<file path="config.mk">
export PLATFORM = ihp-sg13g2
export DESIGN_NAME = sys_cmd_host
export DESIGN_NICKNAME = d
export VERILOG_FILES = /design/src/rtl/sys_cmd_host.sv
export SDC_FILE = /design/constraint.sdc
export NUM_CORES = 1
export LEC_CHECK = 0
export BUFFER_PORTS_ARGS = -buffer_cell sg13g2_buf_1
export CAP_MARGIN = 20
export CORE_ASPECT_RATIO = 2
export CORE_UTILIZATION = 41
export CTS_BUF_LIST = sg13g2_buf_4 sg13g2_buf_8
export DETAILED_ROUTE_END_ITERATION = 7
export PLACE_DENSITY = 0.68
export SLEW_MARGIN = 20
export SYNTH_ARGS = -nofsm -noshare
export SYNTH_HDL_FRONTEND = slang
export SYNTH_SLANG_ARGS = --single-unit
</file>
<file path="constraint.sdc">
create_clock -name CLK -period 1.3 [get_ports CLK]
set_clock_uncertainty 0.2 [all_clocks]
set_input_delay 0.065 -clock CLK [delete_from_list [all_inputs] [get_ports CLK]]
set_output_delay 0.065 -clock CLK [all_outputs]
set_load 0.05 [all_outputs]
</file>
<file path="src/rtl/sys_cmd_host.sv">
// -----------------------------------------------------------------------------
// sys_cmd_host
//
// Turns a parallel command request into a short byte frame for a UART
// transmitter. For reads and ALU commands it then collects the response bytes
// from a UART receiver. A bounded wait guards the response phase.
//
// Frames (first byte is the header):
//   write      : AA, {0,ADDR}, DATA_A                    -> no response
//   read       : BB, {0,ADDR}                            -> 1 response byte
//   ALU op     : CC, DATA_A, DATA_B, {0,FUN}             -> 2 response bytes
//   ALU no-op  : DD, {0,FUN}                             -> 2 response bytes
//
// Ports
//   CLK, RST          clock, synchronous active-high reset
//   CMD_VLD/CMD_RDY   command handshake (ready only when idle)
//   CMD_OP/ADDR/...   command fields, captured on acceptance
//   TX_P_DATA/TX_D_VLD/TX_BUSY  byte stream to transmitter (valid/!busy)
//   RX_P_DATA/RX_D_VLD          byte pulses from receiver
//   RSP_DATA/RSP_VLD  response payload and completion pulse
//   TIMEOUT_ERR       pulse when the response did not arrive in time
//   BUSY              high whenever a command is in progress
// -----------------------------------------------------------------------------
module sys_cmd_host #(
    parameter logic [15:0] RSP_TIMEOUT = 16'd1000
) (
    input  logic        CLK,
    input  logic        RST,
    input  logic        CMD_VLD,
    output logic        CMD_RDY,
    input  logic [1:0]  CMD_OP,
    input  logic [3:0]  CMD_ADDR,
    input  logic [7:0]  CMD_DATA_A,
    input  logic [7:0]  CMD_DATA_B,
    input  logic [3:0]  CMD_FUN,
    output logic [7:0]  TX_P_DATA,
    output logic        TX_D_VLD,
    input  logic        TX_BUSY,
    input  logic [7:0]  RX_P_DATA,
    input  logic        RX_D_VLD,
    output logic [15:0] RSP_DATA,
    output logic        RSP_VLD,
    output logic        TIMEOUT_ERR,
    output logic        BUSY
);

    typedef enum logic [1:0] {
        ST_IDLE     = 2'd0,
        ST_SEND     = 2'd1,
        ST_WAIT_RSP = 2'd2
    } state_t;

    localparam logic [1:0] OP_WR  = 2'b00;
    localparam logic [1:0] OP_RD  = 2'b01;
    localparam logic [1:0] OP_ALU = 2'b10;
    localparam logic [1:0] OP_NOP = 2'b11;

    localparam logic [15:0] TMO_LAST = RSP_TIMEOUT - 16'd1;

    // Byte at position idx of the frame for the given command.
    function automatic logic [7:0] frame_byte(
        input logic [1:0] op,
        input logic [3:0] addr,
        input logic [7:0] a,
        input logic [7:0] b,
        input logic [3:0] fun,
        input logic [1:0] idx
    );
        logic [7:0] byte_out;
        byte_out = 8'h00;
        case (op)
            OP_WR: begin
                case (idx)
                    2'd0:    byte_out = 8'hAA;
                    2'd1:    byte_out = {4'h0, addr};
                    2'd2:    byte_out = a;
                    default: byte_out = 8'h00;
                endcase
            end
            OP_RD: begin
                case (idx)
                    2'd0:    byte_out = 8'hBB;
                    2'd1:    byte_out = {4'h0, addr};
                    default: byte_out = 8'h00;
                endcase
            end
            OP_ALU: begin
                case (idx)
                    2'd0:    byte_out = 8'hCC;
                    2'd1:    byte_out = a;
                    2'd2:    byte_out = b;
                    default: byte_out = {4'h0, fun};
                endcase
            end
            default: begin
                case (idx)
                    2'd0:    byte_out = 8'hDD;
                    2'd1:    byte_out = {4'h0, fun};
                    default: byte_out = 8'h00;
                endcase
            end
        endcase
        return byte_out;
    endfunction

    // Index of the final byte of the frame for the given command.
    function automatic logic [1:0] frame_last(input logic [1:0] op);
        logic [1:0] last;
        case (op)
            OP_WR:   last = 2'd2;
            OP_RD:   last = 2'd1;
            OP_ALU:  last = 2'd3;
            default: last = 2'd1;
        endcase
        return last;
    endfunction

    state_t      state_q, state_d;

    // Captured command
    logic [1:0]  op_q;
    logic [3:0]  addr_q;
    logic [7:0]  data_a_q;
    logic [7:0]  data_b_q;
    logic [3:0]  fun_q;

    // Sequencing and output registers
    logic        tx_vld_q,   tx_vld_d;
    logic [7:0]  tx_data_q,  tx_data_d;
    logic [1:0]  tx_idx_q,   tx_idx_d;
    logic        rx_idx_q,   rx_idx_d;
    logic [7:0]  rx_byte0_q, rx_byte0_d;
    logic [15:0] tmo_cnt_q,  tmo_cnt_d;
    logic [15:0] rsp_data_q, rsp_data_d;
    logic        rsp_vld_q,  rsp_vld_d;
    logic        tmo_err_q,  tmo_err_d;

    logic        cmd_accept;
    logic        tx_accept;
    logic        tx_last;
    logic [1:0]  tx_idx_inc;
    logic        rx_take;
    logic        rx_last;
    logic        tmo_hit;

    // Ready is held off for the completion-pulse cycle so a new command
    // can only start the cycle after RSP_VLD / TIMEOUT_ERR.
    assign CMD_RDY     = (state_q == ST_IDLE) && !rsp_vld_q && !tmo_err_q && !RST;
    assign BUSY        = (state_q != ST_IDLE);
    assign TX_D_VLD    = tx_vld_q;
    assign TX_P_DATA   = tx_data_q;
    assign RSP_DATA    = rsp_data_q;
    assign RSP_VLD     = rsp_vld_q;
    assign TIMEOUT_ERR = tmo_err_q;

    assign cmd_accept = CMD_VLD && CMD_RDY;
    assign tx_accept  = (state_q == ST_SEND) && tx_vld_q && !TX_BUSY;
    assign tx_last    = (tx_idx_q == frame_last(op_q));
    assign tx_idx_inc = tx_idx_q + 2'd1;
    assign rx_take    = (state_q == ST_WAIT_RSP) && RX_D_VLD;
    assign rx_last    = rx_take && ((op_q == OP_RD) || rx_idx_q);
    // A byte arriving on the expiry cycle takes priority over the timeout.
    assign tmo_hit    = (state_q == ST_WAIT_RSP) && !RX_D_VLD && (tmo_cnt_q == TMO_LAST);

    // State register
    always_ff @(posedge CLK) begin
        if (RST) begin
            state_q <= ST_IDLE;
        end else begin
            state_q <= state_d;
        end
    end

    // Next-state logic
    always_comb begin
        state_d = state_q;
        case (state_q)
            ST_IDLE: begin
                if (cmd_accept) begin
                    state_d = ST_SEND;
                end
            end
            ST_SEND: begin
                if (tx_accept && tx_last) begin
                    state_d = (op_q == OP_WR) ? ST_IDLE : ST_WAIT_RSP;
                end
            end
            ST_WAIT_RSP: begin
                if (rx_last || tmo_hit) begin
                    state_d = ST_IDLE;
                end
            end
            default: state_d = ST_IDLE;
        endcase
    end

    // Next values of the registered outputs and sequencing counters
    always_comb begin
        tx_vld_d   = tx_vld_q;
        tx_data_d  = tx_data_q;
        tx_idx_d   = tx_idx_q;
        rx_idx_d   = rx_idx_q;
        rx_byte0_d = rx_byte0_q;
        tmo_cnt_d  = tmo_cnt_q;
        rsp_data_d = rsp_data_q;
        rsp_vld_d  = 1'b0;
        tmo_err_d  = 1'b0;
        case (state_q)
            ST_IDLE: begin
                if (cmd_accept) begin
                    // Header depends only on the opcode, so it can be
                    // presented straight from the request fields.
                    tx_vld_d  = 1'b1;
                    tx_idx_d  = 2'd0;
                    tx_data_d = frame_byte(CMD_OP, CMD_ADDR, CMD_DATA_A,
                                           CMD_DATA_B, CMD_FUN, 2'd0);
                end
            end
            ST_SEND: begin
                if (tx_accept) begin
                    if (tx_last) begin
                        tx_vld_d = 1'b0;
                        tx_idx_d = 2'd0;
                        if (op_q == OP_WR) begin
                            rsp_vld_d  = 1'b1;
                            rsp_data_d = 16'h0000;
                        end else begin
                            tmo_cnt_d = 16'd0;
                            rx_idx_d  = 1'b0;
                        end
                    end else begin
                        tx_idx_d  = tx_idx_inc;
                        tx_data_d = frame_byte(op_q, addr_q, data_a_q,
                                               data_b_q, fun_q, tx_idx_inc);
                    end
                end
            end
            ST_WAIT_RSP: begin
                if (rx_take) begin
                    tmo_cnt_d = 16'd0;
                    if (rx_last) begin
                        rsp_vld_d  = 1'b1;
                        rx_idx_d   = 1'b0;
                        rsp_data_d = (op_q == OP_RD) ? {8'h00, RX_P_DATA}
                                                     : {RX_P_DATA, rx_byte0_q};
                    end else begin
                        rx_byte0_d = RX_P_DATA;
                        rx_idx_d   = 1'b1;
                    end
                end else if (tmo_hit) begin
                    // Any partially collected response is abandoned.
                    tmo_err_d = 1'b1;
                    tmo_cnt_d = 16'd0;
                    rx_idx_d  = 1'b0;
                end else begin
                    tmo_cnt_d = tmo_cnt_q + 16'd1;
                end
            end
            default: begin
                tx_vld_d = 1'b0;
            end
        endcase
    end

    // Control and output registers
    always_ff @(posedge CLK) begin
        if (RST) begin
            tx_vld_q   <= 1'b0;
            tx_data_q  <= 8'h00;
            tx_idx_q   <= 2'd0;
            rx_idx_q   <= 1'b0;
            tmo_cnt_q  <= 16'd0;
            rsp_data_q <= 16'h0000;
            rsp_vld_q  <= 1'b0;
            tmo_err_q  <= 1'b0;
        end else begin
            tx_vld_q   <= tx_vld_d;
            tx_data_q  <= tx_data_d;
            tx_idx_q   <= tx_idx_d;
            rx_idx_q   <= rx_idx_d;
            tmo_cnt_q  <= tmo_cnt_d;
            rsp_data_q <= rsp_data_d;
            rsp_vld_q  <= rsp_vld_d;
            tmo_err_q  <= tmo_err_d;
        end
    end

    // Data registers: command capture and first response byte
    always_ff @(posedge CLK) begin
        rx_byte0_q <= rx_byte0_d;
        if (cmd_accept) begin
            op_q     <= CMD_OP;
            addr_q   <= CMD_ADDR;
            data_a_q <= CMD_DATA_A;
            data_b_q <= CMD_DATA_B;
            fun_q    <= CMD_FUN;
        end
    end

endmodule

</file>
-- After elaboration in Yosys (flattened, before gate mapping)
Cells that the tools add are included.
- bits of input ports: 39
- bits in registers: 82
- mux-type cells: 51
- reduce and logical (&&, ||, !) cells: 34
- bitwise operators: 2
- equality and inequality tests: 21
- add/sub/neg operators: 2
- operator list (cell ; number):
    16-bit two-way mux ; 11
    8-bit one-hot mux with 3 select lines ; 3
    16-bit one-hot mux with 2 select lines ; 2
    8-bit one-hot mux with 2 select lines ; 3
    8-bit two-way mux ; 3
    7-bit one-hot mux with 3 select lines ; 1
    16-bit by 1-bit adder with 16-bit output (second input constant) ; 1
    16-bit by 10-bit == test with 1-bit output (second input constant) ; 1
    1-bit two-way mux ; 15
    2-bit two-way mux ; 7
    2-bit != test (second input constant) ; 7
    4-bit AND reduction ; 3
    1-bit logical AND ; 11
    3-bit AND reduction ; 3
    2-bit by 1-bit == test with 1-bit output (second input constant) ; 4
    2-bit == test (second input constant) ; 4
    2-bit zero test ; 4
    2-bit one-hot mux with 2 select lines ; 2
    2-bit by 1-bit != test with 1-bit output (second input constant) ; 3
    2-bit one-hot mux with 3 select lines ; 1
    6-bit AND reduction ; 1
    2-bit nonzero test ; 3
    1-bit zero test ; 5
    5-bit AND reduction ; 1
    other kinds (8) ; 11

-- Logic depth before layout (Yosys ltp)
Gate-level depths: netlist of run 1.
- word-level depth: 7
- depth in mapped cells: 9
- depth with buffers taken out: 6

-- Worst setup path before layout of run 1
OpenSTA, ideal clock, no wires.
- path type: register to register
- start point: register tx_vld_q (netlist: TX_D_VLD)
- end point: register rsp_data_q[3] (netlist: RSP_DATA[3])
- slack: -147 ps
- arrival: 1121 ps
- cell stages (with the launch flop): 8
- cells stage by stage: dfrbpq_1 nand2b_1 nor4_2 a21o_2 buf_8 buf_16 nand3_1 a21oi_1
- longest elaborated chain between the ends: 4
- RTL lines (what ; RTL line ; source):
    from (decl) ; 128 ; logic tx_vld_q, tx_vld_d;
    from (signal assigned) ; 277 ; tx_vld_q <= tx_vld_d;
    1-bit logical AND (2 in a row) ; 157 ; assign tx_accept = (state_q == ST_SEND) && tx_vld_q && !TX_BUSY;
    2-bit != test (no source line) ; -- ;
    6-bit AND reduction (no source line) ; -- ;
    to (signal assigned) ; 282 ; rsp_data_q <= rsp_data_d;
    to (decl) ; 134 ; logic [15:0] rsp_data_q, rsp_data_d;
Every way passes these cells.
A chain may end at the register's enable or synchronous reset.

-- Final worst setup path of run 1
- start point: register tx_idx_q[0]
- end point: register tx_data_q[4] (netlist: TX_P_DATA[4])
- longest elaborated chain between the ends: 7
- RTL lines (what ; RTL line ; source):
    from (decl) ; 130 ; logic [1:0] tx_idx_q, tx_idx_d;
    from (signal assigned) ; 279 ; tx_idx_q <= tx_idx_d;
    2-bit by 1-bit adder with 2-bit output ; 159 ; assign tx_idx_inc = tx_idx_q + 2'd1;
    2-bit == test, or another cell as far along ; 73, 88 ;
    8-bit one-hot mux with 3 select lines, or another cell as far along ; 88 ; case (idx)
    8-bit one-hot mux with 3 select lines ; 71 ; case (op)
    8-bit two-way mux ; 221 ; if (tx_last) begin
    8-bit two-way mux ; 220 ; if (tx_accept) begin
    8-bit one-hot mux with 2 select lines ; 208 ; case (state_q)
    to (signal assigned) ; 278 ; tx_data_q <= tx_data_d;
    to (decl) ; 129 ; logic [7:0] tx_data_q, tx_data_d;
Several ways; a longest one is shown, not always the timed one. The select of a mux whose other input is x is not followed.

==> key figures, run 1 <==
Pwr
  – Comb power frac: a little over an eighth
  – Clock power share: a little over a quarter
  – Switching portion of total power: 18.5%
  – Sequential power share: ~60%
  – PwrDens: between 500 and 600 nW/µm²
  – Pint: between 5 and 6 mW
  – Net Switching: 1.16 mW
  – Maximum VDD drop: approximately 0.007 V
  – Power, Total: approximately 6.3 mW
  – Pleak: between 600 and 700 nW

STA
  – Number of failing hold endpoints at the final stage: 0
  – # setup viols final: 21
  – Final WS setup: -0.0773 ns
  – FMAX: approximately 730 MHz
  – Max-fanout violation count: 1
  – RSZ-0062 raised after global routing: yes
  – Headroom to the max-slew limit: roughly 88%
  – Max-slew violations: 0
  – Setup tns final: -0.488 ns
  – Fin crit period: 1.38 ns
  – Fin crit share: 106%
  – WHS: 0.0225 ns
  – Worst-Margin Slew: slightly below 0.3 ns

Placed design
  – Port Buf Inserts: 67
  – Cells after DPL: 675
  – DP Worst Slack: -0.0929 ns
  – Gp weighted congestion: 0.503
  – Placed inst area: 9600 µm²
  – Post-detail-place hpwl: 13500 µm

Layout
  – Share of layout cells above drive strength 1: roughly 15%
  – ANT cells: 0
  – Final instance area: between 10000 and 15000 µm²
  – Layout fillers: 1063
  – Layout area overhead: 34.9%
  – # nets final: 792
  – Final Non-Filler Cells: about 770
  – Util after Layout: between 50 and 60%

Yosys
  – Ys Warns: 1
  – Post-synth cell types: 35
  – Top cells by area in the synthesized netlist: dfrbpq_1 48%, mux2_1 10%, nand3_1 4.6%, a21oi_1 4.4%, nand2_1 3.0%
  – Syn avg cell area: ~18 µm²
  – #FFs+latches synth: between 80 and 90
  – Register area share after synthesis: slightly below 50%
  – Synth Instances: 460
  – Post-synth top area share: approximately half
  – Ys flop type: dfrbpq_1
  – Post-synth top area cell: dfrbpq_1
  – Synth Cell Area: 8300 µm²

Die
  – Starting density of the core: between 40% and 50%
  – Tapcells: 0
  – Floorplan core area: about 20000 µm²
  – DIE WIDTH: 136 µm
  – Site Rows: 52
  – Num ports: 68
  – Die Footprint: 32000 µm²
  – Die H: 236 µm

Setup path
  – Kind of critical path: reg2reg
  – Critical-path top delay cell: dfrbpq_2
  – Slowest stage delay, CP: 0.21 ns
  – CP Cell Sequence: xnor2_1 -> a22oi_1 -> a22oi_1 -> buf_4 -> buf_8 -> nand3_1 -> o21ai_1
  – Most used cell, CP: a22oi_1
  – Worst setup EP type: flip-flop
  – CP startpoint kind: flip-flop
  – Top delay family on crit path: compound AO/OA/AOI/OAI gates
  – Crit path buf inv count: 2
  – R2R setup slack: -0.08 ns
  – Arr. time, crit path: roughly 1.3 ns
  – Maximum fanout along the worst path: 7
  – Critical path required time: 1.20 ns

Routing
  – Via density: about 5.5
  – Metal2 Routed Length: a little over 10000 µm
  – WL Metal3: slightly below 6000 µm
  – Routed Antenna Nets: 0
  – Routed len/inst: 22.8 µm
  – Total number of vias: 4228
  – DRC: 0
  – 1st-pass router iterations: 4
  – WL final: 17400 µm
  – DRT iter0 DRCs: between 400 and 500
  – Top sig layer: Metal5
  – Metal4 WL post-DR: ~1400 µm

Clock tree
  – Total CTS buffers: 17
  – Root Driver: buf_8
  – CTS tree: done
  – Sink Count: between 80 and 90
  – Worst-path clk slew: approximately 0.030 ns
  – Clock Latency Late Sink: 0.23 ns
  – Clock H-tree levels: 4
  – Clock Tree Buf Depth: 2

Global route
  – Grt ovf: 0
  – First-pass GRT wire length: 26900 µm
  – Vias in the first global route: between 4000 and 5000
  – Largest net degree at the start of global routing: 17
  – GRT Util Overall: 7.60%
  – Antenna violations before repair: 0

Outcome
  – Failing checks: max-fanout violations, negative setup slack
  – Status: complete, but fails checks

Hold path
  – Worst min-delay path class: in2reg

Job
  – Maxcap violations: 0
==> state kept, by name, summed over array words and instances (netlist names), 4 cells and up <==
name	cells
RSP_DATA	16
tmo_cnt_q	16
TX_P_DATA	8
data_a_q	8
data_b_q	8
rx_byte0_q	8
addr_q	4
fun_q	4
==> placed cells by master, fill, tap and decap left out, types with 29 or more instances in the layout <==
master         count
dlygate4sd3_1     38
inv_1             33
buf_8             33
nand2_1           29
dfrbpq_1          70
nand3_1           42
mux2_1            47
tiehi             82
buf_1            143
a21oi_1           36
==> worst register-to-register path, stage by stage (launching register included) <==
cell and delay [ns]:
dfrbpq_2 0.21, xnor2_1 0.11, a22oi_1 0.15, a22oi_1 0.19, buf_4 0.17, buf_8 0.08, nand3_1 0.09, o21ai_1 0.05
==> cells by family (layout without fill, tap and decap cells) <==
family,after synthesis,count (layout),share of synthesized area (%)
buffers and inverters,56,280,9.17
and+or+nand+nor,174,174,19.5
xor gates and xnor gates,3,3,0.525
muxes,47,47,10.3
DFF,82,82,48.4
other,1,82,0.0875
AOI/OAI and AO/OA,97,97,12.0
==> synthesized netlist by cell type (all sizes together) (4+ instances only) <==
library cell	count
nand2	34
buf	37
dfrbpq	82
nor2b	14
nand2b	14
a21o	6
inv	19
nand4	7
a22oi	14
or3	5
o21ai	24
nor3	12
a21oi	45
mux2	47
and2	13
nand3	42
nor4	4
a221oi	8
nor2	21
==> path summary, 6_finish.rpt <==
path / depth (start not counted) / startpoint / to
min reg2reg: 2 / RSP_DATA[11] / RSP_DATA[11]
max: 7 / tx_idx_q[0] / TX_P_DATA[4]
max reg2reg: 7 / tx_idx_q[0] / TX_P_DATA[4]
min: 5 / TX_BUSY / state_q[1]
==> power groups by stage <==
stage	clock, mW	combinational (mW)	sequential (mW)
after global routing	1.82	0.897	3.79
after detailed placement	0	0.687	3.80
final	1.66	0.826	3.78
after CTS	1.72	0.794	3.77
after global placement	0	0.676	3.80
after floorplan	0	0.521	3.81
==> timing repair <==
| action | 4_1_cts | 5_1_grt |
|---|---|---|
| hold endpoints to repair | 55 | 0 |
| hold buffers | 38 | 0 |
| endpoints found under the setup margin | 47 | 70 |
| pin swaps | 16 | 24 |
| gates cloned | 0 | 0 |
| gates resized for setup | 24 | 40 |
| setup buffers | 14 | 9 |
==> area by class of cell <==
class | instances | area (µm²) | area share (%)
Sequential cell | 82 | 4040 | 36.1
Multi-Input combinational cell | 321 | 3590 | 32.1
Timing Repair Buffer | 230 | 2380 | 21.3
Tie cell | 82 | 595 | 5.32
Clock buffer | 17 | 401 | 3.58
Inverter | 19 | 103 | 0.924
Clock inverter | 14 | 76.2 | 0.681
==> metal layers <==
| metal | global-route usage, % | up-vias |
|---|---|---|
| Metal1 | - | 2203 |
| Metal2 | 22.5 | 1818 |
| Metal3 | 8.91 | 205 |
| Metal4 | 0.467 | 2 |
| Metal5 | 0 | - |
No activity file was read; power rests on OpenSTA's default activity.
==> inputs of run 2 (changes only) <==
--- a/config.mk
+++ b/config.mk
@@ -7,11 +7,13 @@
 export LEC_CHECK = 0
 export BUFFER_PORTS_ARGS = -buffer_cell sg13g2_buf_1
 export CAP_MARGIN = 20
+export CELL_PAD_IN_SITES_DETAIL_PLACEMENT = 0
+export CELL_PAD_IN_SITES_GLOBAL_PLACEMENT = 1
 export CORE_ASPECT_RATIO = 2
 export CORE_UTILIZATION = 41
 export CTS_BUF_LIST = sg13g2_buf_4 sg13g2_buf_8
 export DETAILED_ROUTE_END_ITERATION = 7
-export PLACE_DENSITY = 0.68
+export PLACE_DENSITY = 0.81
 export SLEW_MARGIN = 20
 export SYNTH_ARGS = -nofsm -noshare
 export SYNTH_HDL_FRONTEND = slang
==> key figures, run 2 (synthesis gave the netlist of run 1 again) <==
Outcome
  – Status: complete, but fails checks
  – Failing checks: max-fanout violations, negative setup slack

Global route
  – First-pass GRT wire length: roughly 27000 µm
  – Grt ovf: 0
  – GRT Util Overall: between 7 and 8%
  – Largest net degree at the start of global routing: 17
  – Vias in the first global route: 4129
  – Antenna violations before repair: 0

STA
  – # setup viols final: 4
  – FMAX: 759 MHz
  – Fin crit period: ~1.3 ns
  – Setup tns final: -0.0466 ns
  – Final WS setup: -0.0182 ns
  – Number of failing hold endpoints at the final stage: 0
  – Max-slew violations: 0
  – Max-fanout violation count: 1
  – Headroom to the max-slew limit: between 90% and 100%
  – RSZ-0062 raised after global routing: yes
  – Worst-Margin Slew: 0.229 ns
  – Fin crit share: 101%
  – WHS: approximately 0.041 ns

Die
  – Die Footprint: between 30000 and 40000 µm²
  – Die H: approximately 240 µm
  – Starting density of the core: 42.1%
  – Site Rows: 52
  – DIE WIDTH: 136 µm
  – Tapcells: 0
  – Num ports: 68
  – Floorplan core area: approximately 20000 µm²

Layout
  – Share of layout cells above drive strength 1: 14.0%
  – Layout area overhead: 34.0%
  – Util after Layout: 56.4%
  – ANT cells: 0
  – Commonest non-fill, non-tap cell in the layout: buf_1
  – # nets final: approximately 800
  – Most frequent cells in the layout: 155 x buf_1, 82 x tiehi, 66 x dfrbpq_1, 47 x mux2_1, 42 x nand3_1

Setup path
  – Maximum fanout along the worst path: 7
  – Crit path buf inv count: 1
  – Top delay family on crit path: simple AND/OR/NAND/NOR gates
  – Critical-path top delay cell: dfrbpq_2
  – Critical path required time: roughly 1.2 ns
  – Slowest stage delay, CP: between 0.2 and 0.25 ns
  – Kind of critical path: reg2reg
  – Arr. time, crit path: ~1.2 ns
  – CP Cell Sequence: buf_4 -> nor2b_2 -> a22oi_1 -> or2_1 -> a221oi_1 -> nand2b_1
  – CP startpoint kind: flip-flop
  – Worst setup EP type: flip-flop

Pwr
  – Sequential power share: between 60% and 70%
  – Switching portion of total power: a little under a fifth
  – Net Switching: 1.19 mW
  – PwrDens: ~570 nW/µm²
  – Pleak: about 600 nW
  – Power, Total: between 6 and 7 mW
  – Comb power frac: between 10% and 20%
  – Maximum VDD drop: 0.00705 V
  – Pint: slightly above 5 mW
  – Clock power share: between 20% and 30%

Clock tree
  – Clock H-tree levels: 4
  – Clock Latency Late Sink: between 0.2 and 0.25 ns
  – Total CTS buffers: 17
  – Root Driver: buf_8
  – Sink Count: between 80 and 90
  – Worst-path clk slew: ~0.030 ns
  – CTS tree: done
  – Clock Tree Buf Depth: 2

Routing
  – 1st-pass router iterations: 4
  – Routed len/inst: around 23 µm
  – Via density: 5.45
  – DRT iter0 DRCs: around 300
  – Total number of vias: 4198
  – Metal4 WL post-DR: between 900 and 1000 µm
  – Metal2 Routed Length: 10400 µm
  – Routed Antenna Nets: 0
  – DRC: 0
  – WL Metal3: 6020 µm
  – WL final: about 17000 µm

Placed design
  – Gp weighted congestion: between 0.4 and 0.5
  – DP Worst Slack: -0.0693 ns
  – Post-detail-place hpwl: approximately 13000 µm
  – Port Buf Inserts: 67

Job
  – Maxcap violations: 0

Hold path
  – Worst min-delay path class: in2reg
-- run 2: repair_timing --
| item | CTS | global route |
|---|---|---|
| pin swaps | 12 | 28 |
| setup buffers | 20 | 9 |
| endpoints found under the setup margin | 37 | 78 |
| hold endpoints to repair | 58 | 0 |
| gates resized for setup | 22 | 34 |
| hold buffers | 38 | 0 |
-- run 2: path summary, 6_finish.rpt --
path,from,endpoint,slack [ns],cells after the start
hold / removal,CMD_OP[1],TX_P_DATA[5],0.04,4
hold reg to reg,RSP_DATA[15],RSP_DATA[15],0.09,2
setup / recovery,op_q[1],TX_P_DATA[0],-0.02,6
setup reg to reg,op_q[1],TX_P_DATA[0],-0.02,6
-- run 2: layout make-up --
| class | count | area [µm²] |
|---|---|---|
| Fill cell | 1086 | 8600 |
| Timing Repair Buffer | 235 | 2300 |
| Clock inverter | 14 | 76.2 |
| Inverter | 19 | 103 |
| Clock buffer | 17 | 401 |
| Tie cell | 82 | 595 |
| Multi-Input combinational cell | 321 | 3590 |
| Sequential cell | 82 | 4050 |
-- run 2: stage by stage --
stage	area, µm²	std cells
2_1_floorplan	8890	541
3_3_place_gp	9610	675
3_5_place_dp	9610	675
4_1_cts	10900	763
5_1_grt	11100	770
6_report	11100	770
-- run 2: worst min-delay path, stage by stage --
cell and delay [ns]:
buf_1 0.08, nor2_1 0.08, nor4_2 0.15, nor3_2 0.06
-- run 2: power groups by stage --
stage | clock network (mW) | logic [mW] | registers [mW]
after global placement | 0 | 0.672 | 3.81
after CTS | 1.72 | 0.784 | 3.79
final | 1.69 | 0.811 | 3.79
after detailed placement | 0 | 0.683 | 3.82
after global routing | 1.81 | 0.879 | 3.81
after floorplan | 0 | 0.521 | 3.81
-- run 2: routing by layer --
layer   share of wire [%]  global-route usage [%]  vias up
Metal5                  0                       0        -
Metal2                 60                    22.0     1858
Metal4                5.2                   0.425        0
Metal3                 35                    9.53      132
Metal1                  -                       -     2208
==> inputs of run 3 (changes only) <==
--- a/config.mk
+++ b/config.mk
@@ -13,7 +13,7 @@
 export CORE_UTILIZATION = 41
 export CTS_BUF_LIST = sg13g2_buf_4 sg13g2_buf_8
 export DETAILED_ROUTE_END_ITERATION = 7
-export PLACE_DENSITY = 0.81
+export PLACE_DENSITY_LB_ADDON = 0.25
 export SLEW_MARGIN = 20
 export SYNTH_ARGS = -nofsm -noshare
 export SYNTH_HDL_FRONTEND = slang
==> key figures, run 3 (synthesis gave the netlist of run 1 again) <==
Outcome
  – Status: complete, but fails checks
  – Failing checks: max-fanout violations, negative setup slack

Die
  – Tapcells: 0
  – Floorplan core area: 19700 µm²
  – Num ports: about 70
  – Starting density of the core: approximately 42%
  – Die Footprint: 32000 µm²
  – Die H: about 240 µm
  – DIE WIDTH: between 100 and 150 µm
  – Site Rows: 52

Setup path
  – R2R cell count: 6
  – CP startpoint kind: flip-flop
  – R2R setup slack: -0.11 ns
  – Critical path required time: 1.21 ns
  – Worst setup EP type: flip-flop
  – Maximum fanout along the worst path: 5
  – Reg2reg start: tmo_cnt_q[12]
  – Arr. time, crit path: ~1.3 ns
  – Kind of critical path: reg2reg
  – R2R Path End: tmo_cnt_q[5]

STA
  – Headroom to the max-slew limit: between 80% and 90%
  – RSZ-0062 raised after global routing: yes
  – Max-fanout violation count: 1
  – Fin crit share: 108%
  – Fin crit period: ~1.4 ns
  – Final WS setup: -0.107 ns
  – Worst-Margin Slew: approximately 0.27 ns
  – FMAX: around 710 MHz
  – Setup tns final: -0.781 ns
  – Number of failing hold endpoints at the final stage: 0
  – Max-slew violations: 0
  – # setup viols final: 18

Layout
  – Layout fillers: 1084
  – Multi-input gate area: between 3000 and 4000 µm²
  – Share of layout cells above drive strength 1: 15.9%
  – ANT cells: 0
  – Layout area overhead: 37.0%
  – Register area: 4040 µm²
  – # nets final: between 800 and 900
  – Commonest non-fill, non-tap cell in the layout: buf_1
  – Most frequent cells in the layout: 158 x buf_1, 82 x tiehi, 70 x dfrbpq_1, 47 x mux2_1, 42 x nand3_1

Clock tree
  – Clock H-tree levels: 4
  – Total CTS buffers: 17
  – Clock Latency Late Sink: roughly 0.23 ns
  – Worst-path clk slew: 0.03 ns
  – Root Driver: buf_8
  – Clock Tree Buf Depth: 2
  – Sink Count: about 80
  – CTS tree: done

Routing
  – Via density: 5.50
  – DRC: 0
  – WL final: 17900 µm
  – 1st-pass router iterations: 4
  – DRT iter0 DRCs: 325
  – Routed len/inst: roughly 23 µm
  – Routed Antenna Nets: 0
  – Total number of vias: 4315

Placed design
  – Gp weighted congestion: around 0.5
  – Port Buf Inserts: 67
  – Post-detail-place hpwl: 13700 µm

Pwr
  – PwrDens: 558 nW/µm²
  – Maximum VDD drop: 0.00941 V
  – Pleak: between 500 and 600 nW
  – Power, Total: 6.34 mW

Global route
  – Vias in the first global route: 4258
  – First-pass GRT wire length: roughly 27000 µm
  – Largest net degree at the start of global routing: 17
  – Antenna violations before repair: 0
  – Grt ovf: 0
  – GRT Util Overall: slightly below 8%

Hold path
  – WHS Endpoint: TX_D_VLD
  – Critical hold path startpoint: TX_BUSY
  – Hold Path Cell Cnt: 4
  – Worst min-delay path class: in2reg

Job
  – Maxcap violations: 0
run 3: cell types whose count changed in the layout (fill, tap and decap cells not counted), moves of 2 or more:
cell / before / now
dfrbpq_1: 66 / 70
nand2_1: 30 / 25
dfrbpq_2: 16 / 12
dlygate4sd3_1: 38 / 36
buf_8: 25 / 32
buf_4: 11 / 9
nor2_1: 20 / 18
nor2_2: 1 / 3
buf_2: 23 / 29
nand2_2: 4 / 9
buf_1: 155 / 158
run 3: metal layers:
metal / share of wire [%] / global-route usage, % / routed length [µm]
Metal2: 61 / 22.5 / 11000
Metal3: 33 / 9.04 / 5830
Metal4: 5.9 / 0.652 / 1050
Metal5: 0.13 / 0 / 24
run 3: how the worst max path moves through the flow:
stage	startpoint	to	slack [ns]	cells after the start
6_report	tmo_cnt_q[12]	tmo_cnt_q[5]	-0.11	6
5_1_grt	tmo_cnt_q[12]	tmo_cnt_q[5]	-0.16	6
4_1_cts	op_q[1]	tmo_cnt_q[6]	-0.03	8
3_5_place_dp	op_q[0]	TX_P_DATA[1]	-0.19	7
3_3_place_gp	tx_idx_q[0]	TX_P_DATA[0]	-0.13	6
2_1_floorplan	TX_D_VLD	RSP_DATA[3]	-0.02	7
run 3: layout make-up:
class                           instances  share of cell area (%)
Tie cell                               82                    5.24
Sequential cell                        82                    35.5
Inverter                               19                   0.958
Clock inverter                         15                   0.718
Timing Repair Buffer                  248                    22.2
Clock buffer                           17                    3.53
Multi-Input combinational cell        321                    31.8
run 3: where the power goes:
part,internal [mW],switching [mW]
sequential,3.68,0.0967
clock,0.986,0.708
combinational,0.462,0.403
total,5.13,1.21
run 3: worst max-delay path, cell delays in order (launching register included):
cell	delay (ns)
dfrbpq_2	0.19
or4_1	0.21
nor4_2	0.23
a21oi_2	0.15
buf_1	0.10
a22oi_1	0.12
o21ai_1	0.09
run 3: timing repair:
action,4_1_cts,5_1_grt
resized for setup,33,40
hold buffers,36,0
setup buffers,22,24
pin swaps,22,30
hold endpoints to repair,55,0
setup endpoints to repair,55,65
run 3: metrics by stage:
step / hold slack [ns] / instance area [µm²] / worst slack (ns) / std cells / utilization, %
after floorplan: -0.0211 / 8890 / -0.0155 / 541 / -
after global placement: 0.0553 / 9720 / -0.128 / 678 / 49.3
after detailed placement: 0.0565 / 9720 / -0.185 / 678 / 49.3
after CTS: 0.00138 / 11100 / -0.0251 / 765 / 56.1
after global routing: 0.0125 / 11400 / -0.164 / 784 / 57.6
final: 0.0225 / 11400 / -0.107 / 784 / 57.6
